**config.mk**
```make
export PLATFORM = ihp-sg13g2
export DESIGN_NAME = elevator_request_scheduler
export DESIGN_NICKNAME = d
export VERILOG_FILES = /design/src/rtl/elevator_pkg.sv /design/src/rtl/elevator_request_scheduler_floor_priority_finder.sv /design/src/rtl/elevator_request_scheduler.sv
export SDC_FILE = /design/constraint.sdc
export NUM_CORES = 1
export LEC_CHECK = 0
export BUFFER_PORTS_ARGS = -buffer_cell sg13g2_buf_4
export CAP_MARGIN = 10
export CORE_AREA = 20 20 108 111
export CTS_CLUSTER_DIAMETER = 100
export DETAILED_ROUTE_END_ITERATION = 10
export DIE_AREA = 0 0 128 131
export PLACE_DENSITY_LB_ADDON = 0.15
export SYNTH_ARGS = -nofsm -noshare
export SYNTH_HDL_FRONTEND = slang
export SYNTH_SLANG_ARGS = --single-unit
```
**constraint.sdc**
```tcl
create_clock -name clk -period 2.2 [get_ports clk]
set_clock_uncertainty 0.15 [all_clocks]
set_input_delay 0 -clock clk [delete_from_list [all_inputs] [get_ports clk]]
set_output_delay 0 -clock clk [all_outputs]
set_load 0.05 [all_outputs]
```
**src/rtl/elevator_pkg.sv**
```systemverilog
// -----------------------------------------------------------------------------
// elevator_pkg
// Shared definitions for the elevator request scheduler and the car model:
// default floor count, floor-index width and the travel-direction enum.
// -----------------------------------------------------------------------------
package elevator_pkg;

   localparam int DEFAULT_NUM_FLOORS = 8;
   localparam int DEFAULT_FLOOR_W    = $clog2(DEFAULT_NUM_FLOORS);

   typedef enum logic [1:0] {
      IDLE = 2'd0,
      UP   = 2'd1,
      DOWN = 2'd2
   } dir_t;

endpackage

```
**src/rtl/elevator_request_scheduler_floor_priority_finder.sv**
```systemverilog
// -----------------------------------------------------------------------------
// floor_priority_finder
// Combinational search of the pending-request bitmap relative to the car.
// Ports:
//   pending      in  NUM_FLOORS  pending-request bitmap, bit i = floor i
//   cur_floor    in  FLOOR_W     car's current floor
//   above_found  out 1           some floor strictly above cur_floor is pending
//   above_floor  out FLOOR_W     lowest pending floor strictly above cur_floor
//   below_found  out 1           some floor strictly below cur_floor is pending
//   below_floor  out FLOOR_W     highest pending floor strictly below cur_floor
// The floor at cur_floor itself is never reported; it is served by arrival.
// -----------------------------------------------------------------------------
import elevator_pkg::*;

module floor_priority_finder #(
   parameter int NUM_FLOORS = DEFAULT_NUM_FLOORS,
   parameter int FLOOR_W    = $clog2(NUM_FLOORS)
) (
   input  logic [NUM_FLOORS-1:0] pending,
   input  logic [FLOOR_W-1:0]    cur_floor,
   output logic                  above_found,
   output logic [FLOOR_W-1:0]    above_floor,
   output logic                  below_found,
   output logic [FLOOR_W-1:0]    below_floor
);

   // Nearest pending floor above the car. Scanning from the top floor down
   // means the last hit written is the lowest floor above cur_floor.
   always_comb begin
      above_found = 1'b0;
      above_floor = '0;
      for (int i = NUM_FLOORS - 1; i >= 0; i--) begin
         if (pending[i] && (FLOOR_W'(i) > cur_floor)) begin
            above_found = 1'b1;
            above_floor = FLOOR_W'(i);
         end
      end
   end

   // Nearest pending floor below the car. Scanning from floor 0 upward
   // means the last hit written is the highest floor below cur_floor.
   always_comb begin
      below_found = 1'b0;
      below_floor = '0;
      for (int i = 0; i < NUM_FLOORS; i++) begin
         if (pending[i] && (FLOOR_W'(i) < cur_floor)) begin
            below_found = 1'b1;
            below_floor = FLOOR_W'(i);
         end
      end
   end

endmodule

```
**src/rtl/elevator_request_scheduler.sv**
```systemverilog
// -----------------------------------------------------------------------------
// elevator_request_scheduler
// Keeps a bitmap of pending floor requests and drives a direction FSM
// (IDLE/UP/DOWN) that tells the car where to go next.
// Ports:
//   clk                in  1           single clock, rising edge
//   reset              in  1           synchronous, active-low reset
//   req_valid          in  1           one-cycle pulse, floor button pressed
//   req_floor          in  FLOOR_W     requested floor, sampled with req_valid
//   cur_floor          in  FLOOR_W     car's current floor
//   arrived            in  1           one-cycle pulse, car stopped at cur_floor
//   queue_status       out NUM_FLOORS  pending-request bitmap
//   queue_empty        out 1           registered "no requests pending"
//   destination_floor  out FLOOR_W     next floor the car travels to
//   up_ndown           out 1           travel direction, 1=up 0=down
//   req_err            out 1           one-cycle pulse, out-of-range request
// -----------------------------------------------------------------------------
import elevator_pkg::*;

module elevator_request_scheduler #(
   parameter int NUM_FLOORS = DEFAULT_NUM_FLOORS,
   parameter int FLOOR_W    = $clog2(NUM_FLOORS)
) (
   input  logic                  clk,
   input  logic                  reset,
   input  logic                  req_valid,
   input  logic [FLOOR_W-1:0]    req_floor,
   input  logic [FLOOR_W-1:0]    cur_floor,
   input  logic                  arrived,
   output logic [NUM_FLOORS-1:0] queue_status,
   output logic                  queue_empty,
   output logic [FLOOR_W-1:0]    destination_floor,
   output logic                  up_ndown,
   output logic                  req_err
);

   localparam logic [FLOOR_W:0] FLOOR_LIMIT = (FLOOR_W + 1)'(NUM_FLOORS);

   dir_t                  state;
   logic                  req_in_range;
   logic [NUM_FLOORS-1:0] set_mask;
   logic [NUM_FLOORS-1:0] clr_mask;
   logic                  cur_pending;
   logic                  above_found;
   logic [FLOOR_W-1:0]    above_floor;
   logic                  below_found;
   logic [FLOOR_W-1:0]    below_floor;

   assign req_in_range = ({1'b0, req_floor} < FLOOR_LIMIT);

   // Decode the request and arrival into one-hot set/clear masks. Any
   // out-of-range floor simply matches no bit, so it cannot touch the queue.
   always_comb begin
      set_mask    = '0;
      clr_mask    = '0;
      cur_pending = 1'b0;
      for (int i = 0; i < NUM_FLOORS; i++) begin
         set_mask[i] = req_valid && req_in_range && (req_floor == FLOOR_W'(i));
         clr_mask[i] = arrived && (cur_floor == FLOOR_W'(i));
         cur_pending = cur_pending | (queue_status[i] && (cur_floor == FLOOR_W'(i)));
      end
   end

   // Pending-request bitmap. The clear is applied after the set so that a
   // button press at the floor where the car is arriving counts as served.
   // The error pulse is registered alongside so it lands one cycle after
   // the offending request.
   always_ff @(posedge clk) begin
      if (!reset) begin
         queue_status <= '0;
         req_err      <= 1'b0;
      end else begin
         queue_status <= (queue_status | set_mask) & ~clr_mask;
         req_err      <= req_valid && !req_in_range;
      end
   end

   floor_priority_finder #(
      .NUM_FLOORS (NUM_FLOORS),
      .FLOOR_W    (FLOOR_W)
   ) u_finder (
      .pending     (queue_status),
      .cur_floor   (cur_floor),
      .above_found (above_found),
      .above_floor (above_floor),
      .below_found (below_found),
      .below_floor (below_floor)
   );

   // Direction FSM working on the registered bitmap, so every output here
   // trails the bitmap change by one cycle. The car keeps its direction as
   // long as work remains ahead and only turns around when nothing is left
   // that way; a newly pending floor closer than the current target is
   // picked up automatically because the finder always returns the nearest.
   // A request at the car's own floor is only ever chosen while IDLE, and
   // destination/direction simply hold whenever nothing else qualifies.
   always_ff @(posedge clk) begin
      if (!reset) begin
         state             <= IDLE;
         destination_floor <= '0;
         up_ndown          <= 1'b1;
         queue_empty       <= 1'b1;
      end else begin
         queue_empty <= (queue_status == '0);
         case (state)
            IDLE: begin
               if (above_found) begin
                  state             <= UP;
                  destination_floor <= above_floor;
                  up_ndown          <= 1'b1;
               end else if (below_found) begin
                  state             <= DOWN;
                  destination_floor <= below_floor;
                  up_ndown          <= 1'b0;
               end else if (cur_pending) begin
                  destination_floor <= cur_floor;
               end
            end
            UP: begin
               if (above_found) begin
                  destination_floor <= above_floor;
                  up_ndown          <= 1'b1;
               end else if (below_found) begin
                  state             <= DOWN;
                  destination_floor <= below_floor;
                  up_ndown          <= 1'b0;
               end else begin
                  state <= IDLE;
               end
            end
            DOWN: begin
               if (below_found) begin
                  destination_floor <= below_floor;
                  up_ndown          <= 1'b0;
               end else if (above_found) begin
                  state             <= UP;
                  destination_floor <= above_floor;
                  up_ndown          <= 1'b1;
               end else begin
                  state <= IDLE;
               end
            end
            default: begin
               state <= IDLE;
            end
         endcase
      end
   end

endmodule

```
==> reports/metrics.csv, run 1 <==
stage;metric;value;unit
outcome;status;finished clean;
clock_network;clk slew on worst S/H paths;0.04;ns
detailed_routing;Via Count;1283;
critical_path;CP max-delay cell;a221oi_1;
critical_path;Critical Path End Type;flop;
floorplanning;row count;23;
global_routing;antenna violations before repair;0;
clock_network;clk buf depth;2;
critical_path;CP required;2.09;ns
power_and_ir_drop;maximum VDD drop;0.001750;V
critical_path;Most common cell on crit path;a221oi_1;
finish;Register Area;734.8;sq um
critical_path;worst path cell trace;or2_1 > a22oi_1 > and4_1 > nand2_2 > a221oi_1 > nor2_1 > a221oi_1;
finish;Layout Nets;241;
timing;Slew @ Worst Pin;0.3196;ns
finish;commonest non-fill, non-tap cell in the layout;buf_4;
clock_network;Post-CTS Resized;0;
logic_synthesis;Avg Cell Area, Syn;12.74;sq um
floorplanning;IO Pins;24;
timing;period utilization;73.59;%
clock_network;H-tree lvl count;2;
critical_path;RR Endpoint;destination_floor[1];
critical_path;R2R setup slack;0.58;ns
clock_network;root buffer cell;buf_4;
timing;Final Hold Fails;0;
logic_synthesis;Post-Synthesis Cells;178;
job;MaxCap Viol Count;0;
finish;commonest cells after routing, fill and taps aside;27 x buf_4, 25 x o21ai_1, 21 x nor2_1;
logic_synthesis;main combinational cell family by area after synthesis;simple AND/OR/NAND/NOR gates;
power_and_ir_drop;Clock power frac;20.2;%
critical_path;Crit path largest cell delay;0.31;ns
global_routing;gr ovfl total;0;
timing;Slew Limit Fails;0;
placement;Post-DP HPWL;4.122;mm
timing;Max Freq;617.7;MHz
global_routing;vias in the first global route;1328;
detailed_routing;Metal4 routed WL;63;um
critical_path;worst path arrival time;1.51;ns
logic_synthesis;Mapped Area;0.002268;sq mm
floorplanning;DIE AREA;0.01677;sq mm
power_and_ir_drop;sw frac;24.89;%
finish;Core Util, Final;37.18;%
finish;share of cells above drive strength 1;13.48;%
timing;worst setup margin;0.5810;ns
hold_path;hold path startpoint;arrived;
hold_path;hold worst-path end;queue_status[6];
detailed_routing;drt drc;0;
floorplanning;die height;131;um
timing;Max-Slew Margin vs Limit;87.25;%
placement;pre-CTS setup slack;0.5710;ns
power_and_ir_drop;internal power;0.5593;mW
power_and_ir_drop;P_sw;0.1854;mW
placement;I/O Buffers;22;
global_routing;first-pass GRT wire length;8.272;mm
logic_synthesis;sequential share of the synthesized area;32.40;%
timing;max-fanout violation count;0;
detailed_routing;Routed Antenna Nets;0;
placement;GP Congestion;0.4949;
logic_synthesis;Compound-Gate Fraction of Synth Area;27.35;%
logic_synthesis;Synth Register Bits;15;
floorplanning;Die Width;128;um
timing;RSZ-0062 raised after global routing;false;
clock_network;TritonCTS clock tree;done;
logic_synthesis;xor/xnor share of the synthesized area;0;%
logic_synthesis;Synth Warn #;1;
detailed_routing;1st-iter DRT viols;51;
detailed_routing;WL final;5.128;mm
logic_synthesis;synth unique cells;29;
logic_synthesis;mux cell area share after synthesis;0;%
timing;Final min period;1.619;ns
clock_network;total CTS buffers;5;
power_and_ir_drop;Leak;309.8;nW
critical_path;reg-to-reg startpoint;queue_status[4];
finish;multi-input logic area;0.001292;sq mm
hold_path;Hold Crit Class;in2reg;
critical_path;r2r worst-path depth;7;
critical_path;worst-path fanout max;6;
finish;fill cell count;524;
global_routing;total track usage;4.413;%
hold_path;hold depth;4;
detailed_routing;Metal2 wire length;2.887;mm
critical_path;CP top delay family;compound AO/OA/AOI/OAI gates;
critical_path;CP Class;reg2reg;
timing;final setup vio count;0;
detailed_routing;Metal3 wire length;2.177;mm
floorplanning;core area;0.007637;sq mm
finish;layout overhead on the synthesized area;25.20;%
detailed_routing;drt pass-1 iters;4;
critical_path;Buf/Inv on CP;0;
floorplanning;starting density of the core;29.70;%
finish;ANT cells;0;
logic_synthesis;post-synthesis simple-gate area fraction;29.60;%
timing;Total Neg Setup Slack;0;ns
critical_path;Worst Setup Start Kind;flop;
clock_network;Clk Latency, worst-skew pair;0.18;ns
clock_network;Clock Sinks;15;
timing;Hold Slack;0.003207;ns
power_and_ir_drop;sequential cell fraction of total power;54.4;%
floorplanning;Tap Count;0;
power_and_ir_drop;Combinational Power Share;25.4;%
detailed_routing;WL/cell;22.30;um
global_routing;largest net degree at the start of global routing;9;
detailed_routing;Via density;5.578;
power_and_ir_drop;pwr/cell area;262.4;mW/mm^2
detailed_routing;top routing layer used;Metal4;
## timing repair
action	CTS	global route
hold buffers	9	0
hold endpoints to repair	15	0
setup buffers	0	0
## sequential cells by signal, summed over array words and instances (netlist names)
name,flops
up_ndown,1
queue_status,8
queue_empty,1
state,2
destination_floor,3
## kinds of logic (layout without fill, tap and decap cells)
family | count (synthesis) | count (layout)
simple gates | 77 | 77
compound gates | 62 | 62
buf+inv | 22 | 60
other cells | 2 | 16
flops | 15 | 15
## synthesized netlist by cell type
master / instances / share of area, %
and4_1: 1 / 0.64
nor2_1: 21 / 6.7
a22oi_1: 8 / 3.8
a21oi_1: 19 / 7.6
a21o_1: 6 / 3.4
buf_4: 2 / 1.3
or2_1: 4 / 1.6
nand2b_1: 7 / 2.8
and3_1: 1 / 0.56
tiehi: 1 / 0.32
buf_8: 4 / 4.2
nand3b_1: 1 / 0.56
nand2_1: 9 / 2.9
buf_2: 2 / 0.80
buf_1: 5 / 1.6
and2_2: 1 / 0.48
o21ai_1: 25 / 10
and2_1: 8 / 3.2
a21o_2: 1 / 0.64
nand3_1: 5 / 2.0
dfrbpq_1: 15 / 32
tielo: 1 / 0.32
nor3_1: 4 / 1.6
nand2_2: 1 / 0.48
nor2b_1: 9 / 3.6
nand4_1: 4 / 1.9
a221oi_1: 3 / 1.9
or3_1: 1 / 0.56
inv_1: 9 / 2.2
## worst min-delay path, stage by stage
cell	delay [ns]
buf_4	0.06
nand2_1	0.08
o21ai_1	0.08
nor2_1	0.05
## how the worst max path moves through the flow
stage,start,to,slack [ns],cells past startpoint
after global placement,queue_status[5],destination_floor[1],0.59,7
after CTS,queue_status[4],destination_floor[1],0.55,7
after global routing,queue_status[5],destination_floor[1],0.40,7
final,queue_status[4],destination_floor[1],0.58,7
after detailed placement,queue_status[4],destination_floor[1],0.57,7
after floorplan,queue_status[5],destination_floor[1],0.50,8
## cell type report
class | instances | area share (%)
clock buffers | 5 | 2.556
clock inverters | 1 | 0.1917
inverters | 9 | 1.725
multi-input cells | 139 | 45.49
flip-flops and latches | 15 | 25.88
tie cells | 16 | 4.089
repair buffers | 45 | 20.06
## per-stage QoR
stage / cell area [sq um] / total power, mW / cells
after global placement: 2615 / 0.5920 / 215
after global routing: 2840 / 0.7854 / 230
after floorplan: 2370 / 0.5421 / 192
after detailed placement: 2615 / 0.5903 / 215
after CTS: 2840 / 0.7545 / 230
final: 2840 / 0.7450 / 230
## power groups by stage
stage,Sequential [mW],Clock (mW),Combinational (mW)
after floorplan,0.438,0,0.104
after global placement,0.410,0,0.182
after detailed placement,0.410,0,0.181
after CTS,0.406,0.158,0.191
after global routing,0.407,0.171,0.208
final,0.405,0.150,0.189
## metal layers
| layer | global-route usage, % | up-vias |
|---|---|---|
| Metal1 | - | 715 |
| Metal4 | 0.1092 | 0 |
| Metal3 | 6.785 | 14 |
| Metal2 | 11.22 | 554 |
| Metal5 | 0 | - |
Note: power is estimated with default switching activity, not from simulation.
==> inputs of run 2 (changes only) <==
==> constraint.sdc (replaced) <==
create_clock -name clk -period 1.4 [get_ports clk]
set_clock_uncertainty 0.15 [all_clocks]
set_input_delay 0 -clock clk [delete_from_list [all_inputs] [get_ports clk]]
set_output_delay 0 -clock clk [all_outputs]
set_load 0.05 [all_outputs]
==> run 2 against run 1 <==
The flow now finishes with violations (negative setup slack). Flip-flop and latch count unchanged. Die area did not move. Register-to-register slack worse by 0.59 ns. Setup slack worse by 0.59 ns. Non-clock buffer count grew 27. Combinational power increased by 72%. Worst hold slack gained 0.091 ns. Power rose by 65%. Cell area rose by 8.2%. Sequential power grew 57%. Global-route usage increased by 0.30 points. Largest power group unchanged. Highest routed layer unchanged.
==> reports/metrics.csv, run 2 (synthesized netlist as in run 1, its figures left out) <==
stage;metric;value;unit;change
outcome;status;finished, violations left;;was finished clean
outcome;violated checks;negative setup slack;;
floorplanning;core area;0.007637;sq mm;unchanged
finish;Biggest register;queue_status;;unchanged
critical_path;crit path from;queue_status[4];;unchanged
power_and_ir_drop;pwr/cell area;399.9;mW/mm^2;was 262.4 mW/mm^2
critical_path;Worst Setup Start Kind;flop;;unchanged
finish;commonest non-fill, non-tap cell in the layout;buf_1;;was buf_4
critical_path;CP required;1.30;ns;was 2.09 ns
global_routing;antenna violations before repair;0;;unchanged
finish;post-route cell area;0.003072;sq mm;was 0.002840 sq mm
placement;Post-DP HPWL;4.437;mm;was 4.122 mm
detailed_routing;Via density;5.556;;was 5.578
critical_path;crit path to;destination_floor[1];;unchanged
finish;ANT cells;0;;unchanged
floorplanning;Tap Count;0;;unchanged
job;MaxCap Viol Count;0;;unchanged
floorplanning;starting density of the core;29.70;%;unchanged
clock_network;clk buf depth;2;;unchanged
clock_network;Clk Latency, worst-skew pair;0.19;ns;was 0.18 ns
timing;period utilization;100.9;%;was 73.59%
detailed_routing;Routed Antenna Nets;0;;unchanged
critical_path;RR Endpoint;destination_floor[1];;unchanged
critical_path;r2r worst-path depth;8;;was 7
timing;final setup vio count;2;;was 0
critical_path;Critical Path End Type;flop;;unchanged
clock_network;Clock Sinks;15;;unchanged
placement;pre-CTS setup slack;-0.02050;ns;was 0.5710 ns
finish;commonest cells after routing, fill and taps aside;39 x buf_1, 27 x buf_4, 25 x o21ai_1;;was 27 x buf_4, 25 x o21ai_1, 21 x nor2_1
timing;Max-Slew Margin vs Limit;91.26;%;was 87.25%
global_routing;first-pass GRT wire length;9.043;mm;was 8.272 mm
timing;Hold Slack;0.09432;ns;was 0.003207 ns
clock_network;root buffer cell;buf_4;;unchanged
placement;GP Congestion;0.4855;;was 0.4949
clock_network;H-tree lvl count;2;;unchanged
floorplanning;die height;131;um;unchanged
floorplanning;Die Width;128;um;unchanged
critical_path;worst path arrival time;1.32;ns;was 1.51 ns
timing;Final min period;1.412;ns;was 1.619 ns
global_routing;vias in the first global route;1475;;was 1328
timing;Slew @ Worst Pin;0.2193;ns;was 0.3196 ns
critical_path;reg-to-reg startpoint;queue_status[4];;unchanged
detailed_routing;Via Count;1439;;was 1283
detailed_routing;WL/cell;21.32;um;was 22.30 um
clock_network;TritonCTS clock tree;done;;unchanged
floorplanning;DIE AREA;0.01677;sq mm;unchanged
detailed_routing;WL final;5.522;mm;was 5.128 mm
hold_path;hold path startpoint;cur_floor[1];;was arrived
finish;fill cell count;517;;was 524
global_routing;largest net degree at the start of global routing;9;;unchanged
timing;Total Neg Setup Slack;-0.01471;ns;was 0 ns
clock_network;clk slew on worst S/H paths;0.05;ns;was 0.04 ns
detailed_routing;Metal4 routed WL;122;um;was 63 um
timing;Max Freq;708.3;MHz;was 617.7 MHz
timing;worst setup margin;-0.01192;ns;was 0.5810 ns
finish;Layout Nets;268;;was 241
timing;Slew Limit Fails;0;;unchanged
detailed_routing;1st-iter DRT viols;114;;was 51
power_and_ir_drop;Leak;297.0;nW;was 309.8 nW
critical_path;R2R setup slack;-0.01;ns;was 0.58 ns
detailed_routing;drt pass-1 iters;4;;unchanged
global_routing;gr ovfl total;0;;unchanged
floorplanning;IO Pins;24;;unchanged
finish;Largest register FFs;8;;unchanged
detailed_routing;drt drc;0;;unchanged
global_routing;total track usage;4.715;%;was 4.413%
detailed_routing;Metal2 wire length;3.035;mm;was 2.887 mm
clock_network;total CTS buffers;5;;unchanged
finish;layout overhead on the synthesized area;35.44;%;was 25.20%
power_and_ir_drop;maximum VDD drop;0.002951;V;was 0.001750 V
detailed_routing;Metal3 wire length;2.364;mm;was 2.177 mm
placement;I/O Buffers;22;;unchanged
finish;share of cells above drive strength 1;16.99;%;was 13.48%
timing;max-fanout violation count;0;;unchanged
placement;placed cell area;0.002801;sq mm;was 0.002615 sq mm
hold_path;Hold Crit Class;in2reg;;unchanged
floorplanning;row count;23;;unchanged
finish;Regs by FF count;queue_status x8, destination_floor x3, state x2;;unchanged
critical_path;CP Class;reg2reg;;unchanged
timing;Final Hold Fails;0;;unchanged
critical_path;worst-path fanout max;6;;unchanged
timing;RSZ-0062 raised after global routing;true;;was false
## run 2: cell types whose count changed in the layout (fill, tap and decap cells not counted), sizes merged
cell	previous run	this run
buf	41	70
## run 2: worst min-delay path by stage
stage	to	slack [ns]	cells after the start
4_1_cts	destination_floor[1]	0.08	5
2_1_floorplan	destination_floor[2]	-0.02	2
3_5_place_dp	state[0]	0.01	2
3_3_place_gp	up_ndown	0.01	2
6_report	destination_floor[1]	0.09	5
5_1_grt	destination_floor[1]	0.11	5
## run 2: cell type report
class / instances / area, sq um / share of cell area (%)
multi-input combinational: 139 / 1294 / 42.11
timing repair buffer: 72 / 771.1 / 25.10
clock inverter: 1 / 5.443 / 0.1772
tie: 16 / 116.1 / 3.780
sequential: 15 / 749.3 / 24.39
clock buffer: 7 / 87.09 / 2.835
inverter: 9 / 48.99 / 1.595
## run 2: layer usage
metal / up-vias / GRT usage, % / share of wire (%)
Metal5: - / 0 / 0
Metal4: 0 / 0.05460 / 2.2
Metal3: 26 / 7.174 / 43
Metal2: 638 / 12.15 / 55
Metal1: 775 / - / -
## run 2: stage by stage
stage                     power, mW  util [%]  instances
after CTS                     1.241     40.20        259
after global routing          1.286     40.22        259
after detailed placement     0.9477     36.68        238
final                         1.228     40.22        259
after floorplan              0.8608         -        192
after global placement       0.9503     36.68        238
## run 2: critical path, stage by stage (launching register included)
cell	delay, ns
dfrbpq_2	0.20
or2_1	0.13
a22oi_1	0.12
and4_2	0.21
nand2_2	0.05
a221oi_1	0.14
buf_2	0.13
nor2_1	0.04
a221oi_1	0.11
## run 2: timing repair
item	4_1_cts	5_1_grt
hold endpoints to repair	15	0
setup buffers	4	0
hold buffers	9	0
endpoints found under the setup margin	3	3
gates resized for setup	1	1
## run 2: report_power, final
group	total (mW)	switching (mW)	internal [mW]
Sequential	0.637	0.0148	0.622
Combinational	0.325	0.182	0.143
Clock	0.266	0.117	0.149
==> inputs of run 3 (changes only) <==
--- a/config.mk
+++ b/config.mk
@@ -8,6 +8,7 @@
 export BUFFER_PORTS_ARGS = -buffer_cell sg13g2_buf_4
 export CAP_MARGIN = 10
 export CORE_AREA = 20 20 108 111
+export CTS_BUF_LIST = sg13g2_buf_8
 export CTS_CLUSTER_DIAMETER = 100
 export DETAILED_ROUTE_END_ITERATION = 10
 export DIE_AREA = 0 0 128 131
==> run 3 against run 2 <==
The flow still finishes with violations (negative setup slack). Combinational power shrank 2%. Global-route usage is essentially flat. Utilization shrank 0.31 points. Setup slack lost 0.0027 ns. Flip-flop and latch count is the same. Clock power grew 55%. Cell count shrank 1.5%. Worst hold slack lost 0.076 ns. Critical path depth is the same. Highest routed layer unchanged.
==> reports/metrics.csv, run 3 (synthesized netlist as in run 1, its figures left out) <==
stage;metric;value;unit;change
outcome;status;finished, violations left;;unchanged
outcome;violated checks;negative setup slack;;unchanged
floorplanning;Die Width;128;um;unchanged
power_and_ir_drop;P_sw;0.3373;mW;was 0.3139 mW
placement;GP Congestion;0.4855;;unchanged
clock_network;root buffer cell;buf_8;;was buf_4
clock_network;clk buf depth;2;;unchanged
finish;Layout Nets;264;;was 268
floorplanning;DIE AREA;0.01677;sq mm;unchanged
global_routing;total track usage;4.709;%;was 4.715%
timing;worst setup margin;-0.01458;ns;was -0.01192 ns
timing;final setup vio count;2;;unchanged
detailed_routing;Via Count;1419;;was 1439
clock_network;Clock Sinks;15;;unchanged
clock_network;TritonCTS clock tree;done;;unchanged
placement;I/O Buffers;22;;unchanged
finish;Biggest register;queue_status;;unchanged
global_routing;gr ovfl total;0;;unchanged
placement;pre-CTS setup slack;-0.02050;ns;unchanged
finish;Largest register FFs;8;;unchanged
global_routing;antenna violations before repair;0;;unchanged
timing;period utilization;101.0;%;was 100.9%
critical_path;Worst Setup Start Kind;flop;;unchanged
floorplanning;core area;0.007637;sq mm;unchanged
finish;commonest non-fill, non-tap cell in the layout;buf_1;;unchanged
detailed_routing;WL final;5.500;mm;was 5.522 mm
critical_path;CP Class;reg2reg;;unchanged
timing;Max Freq;706.9;MHz;was 708.3 MHz
critical_path;CP max-delay cell;and4_2;;unchanged
critical_path;Crit path largest cell delay;0.21;ns;about the same
finish;share of cells above drive strength 1;17.25;%;was 16.99%
finish;ANT cells;0;;unchanged
power_and_ir_drop;Combinational Power Share;23.2;%;was 26.5%
critical_path;worst path arrival time;1.27;ns;was 1.32 ns
global_routing;vias in the first global route;1461;;was 1475
finish;layout overhead on the synthesized area;34.40;%;was 35.44%
clock_network;total CTS buffers;5;;unchanged
finish;Core Util, Final;39.91;%;was 40.22%
critical_path;Buf/Inv on CP;1;;unchanged
power_and_ir_drop;pwr/cell area;448.7;mW/mm^2;was 399.9 mW/mm^2
finish;post-route cell area;0.003048;sq mm;was 0.003072 sq mm
timing;Max-Slew Margin vs Limit;91.36;%;was 91.26%
placement;DP Cell Count;238;;unchanged
clock_network;Clk Latency, worst-skew pair;0.14;ns;was 0.19 ns
finish;fill cell count;522;;was 517
finish;Register Area;749.3;sq um;unchanged
power_and_ir_drop;sequential cell fraction of total power;46.7;%;was 51.9%
critical_path;R2R setup slack;-0.01;ns;about the same
power_and_ir_drop;maximum VDD drop;0.003268;V;was 0.002951 V
detailed_routing;1st-iter DRT viols;100;;was 114
finish;Regs by FF count;queue_status x8, destination_floor x3, state x2;;unchanged
job;MaxCap Viol Count;0;;unchanged
detailed_routing;drt pass-1 iters;4;;unchanged
timing;Slew Limit Fails;0;;unchanged
clock_network;clk slew on worst S/H paths;0.03;ns;was 0.05 ns
placement;Post-DP HPWL;4.437;mm;unchanged
detailed_routing;WL/cell;21.57;um;was 21.32 um
timing;Total Neg Setup Slack;-0.01589;ns;was -0.01471 ns
critical_path;CP required;1.26;ns;was 1.30 ns
critical_path;worst path cell trace;or2_1 > a22oi_1 > and4_2 > nand2_2 > a221oi_1 > buf_2 > nor2_1 > a221oi_1;;unchanged
power_and_ir_drop;overall power;1.368;mW;was 1.228 mW
floorplanning;starting density of the core;29.70;%;unchanged
detailed_routing;drt drc;0;;unchanged
detailed_routing;Via density;5.565;;was 5.556
timing;RSZ-0062 raised after global routing;true;;unchanged
hold_path;Hold Crit Class;in2reg;;unchanged
finish;commonest cells after routing, fill and taps aside;37 x buf_1, 25 x o21ai_1, 22 x buf_4;;was 39 x buf_1, 27 x buf_4, 25 x o21ai_1
floorplanning;Tap Count;0;;unchanged
power_and_ir_drop;Leak;297.9;nW;was 297.0 nW
timing;Hold Slack;0.01875;ns;was 0.09432 ns
power_and_ir_drop;internal power;1.030;mW;was 0.9143 mW
critical_path;Critical Path End Type;flop;;unchanged
floorplanning;IO Pins;24;;unchanged
global_routing;largest net degree at the start of global routing;9;;unchanged
clock_network;H-tree lvl count;2;;unchanged
placement;placed cell area;0.002801;sq mm;unchanged
global_routing;first-pass GRT wire length;9.000;mm;was 9.043 mm
critical_path;worst-path fanout max;6;;unchanged
power_and_ir_drop;Clock power frac;30.1;%;was 21.7%
timing;Slew @ Worst Pin;0.2167;ns;was 0.2193 ns
floorplanning;row count;23;;unchanged
timing;max-fanout violation count;0;;unchanged
timing;Final min period;1.415;ns;was 1.412 ns
power_and_ir_drop;sw frac;24.66;%;was 25.55%
floorplanning;die height;131;um;unchanged
critical_path;CP top delay family;simple AND/OR/NAND/NOR gates;;unchanged
detailed_routing;Routed Antenna Nets;0;;unchanged
critical_path;Most common cell on crit path;a221oi_1;;unchanged
timing;Final Hold Fails;0;;unchanged
finish;multi-input logic area;0.001294;sq mm;unchanged
finish;final std cells w/o fill;255;;was 259
run 3: final cells by class:
type,instances,area share (%)
tie cells,16,3.810
clock buffers,5,3.869
flip-flops and latches,15,24.58
inverters,9,1.607
clock inverters,3,0.5357
repair buffers,68,23.15
multi-input cells,139,42.44
run 3: path summary, 6_finish.rpt:
check | to | depth (start not counted) | start
worst min register to register | destination_floor[2] | 2 | destination_floor[2]
worst max register to register | destination_floor[1] | 8 | queue_status[4]
worst min-delay path | queue_status[1] | 4 | req_valid
worst max-delay path | destination_floor[1] | 8 | queue_status[4]
run 3: worst reg2reg max path, delay by kind of cell, from the launching register on:
family / cells / stage delay [ns]
compound gates: 3 / 0.37
buf+inv: 1 / 0.13
flops: 1 / 0.19
simple gates: 4 / 0.44
run 3: power by group through the flow:
stage	clock network, mW	registers [mW]	logic (mW)
after floorplan	0	0.692	0.169
after global placement	0	0.644	0.306
after global routing	0.435	0.641	0.347
after detailed placement	0	0.644	0.303
after CTS	0.422	0.640	0.318
final	0.412	0.639	0.317
run 3: timing repair:
action / CTS / global route
setup buffers: 4 / 0
gates resized for setup: 0 / 2
endpoints found under the hold margin: 13 / 0
hold buffers: 5 / 0
cloned: 0 / 0
setup endpoints to repair: 3 / 3
run 3: per-layer routing:
layer	up-vias	routed length [um]	track usage (%)	share of wire [%]
Metal5	-	0	0	0
Metal4	0	171	0.05460	3.1
Metal3	24	2370	7.195	43
Metal2	631	2958	12.09	54
Metal1	764	-	-	-
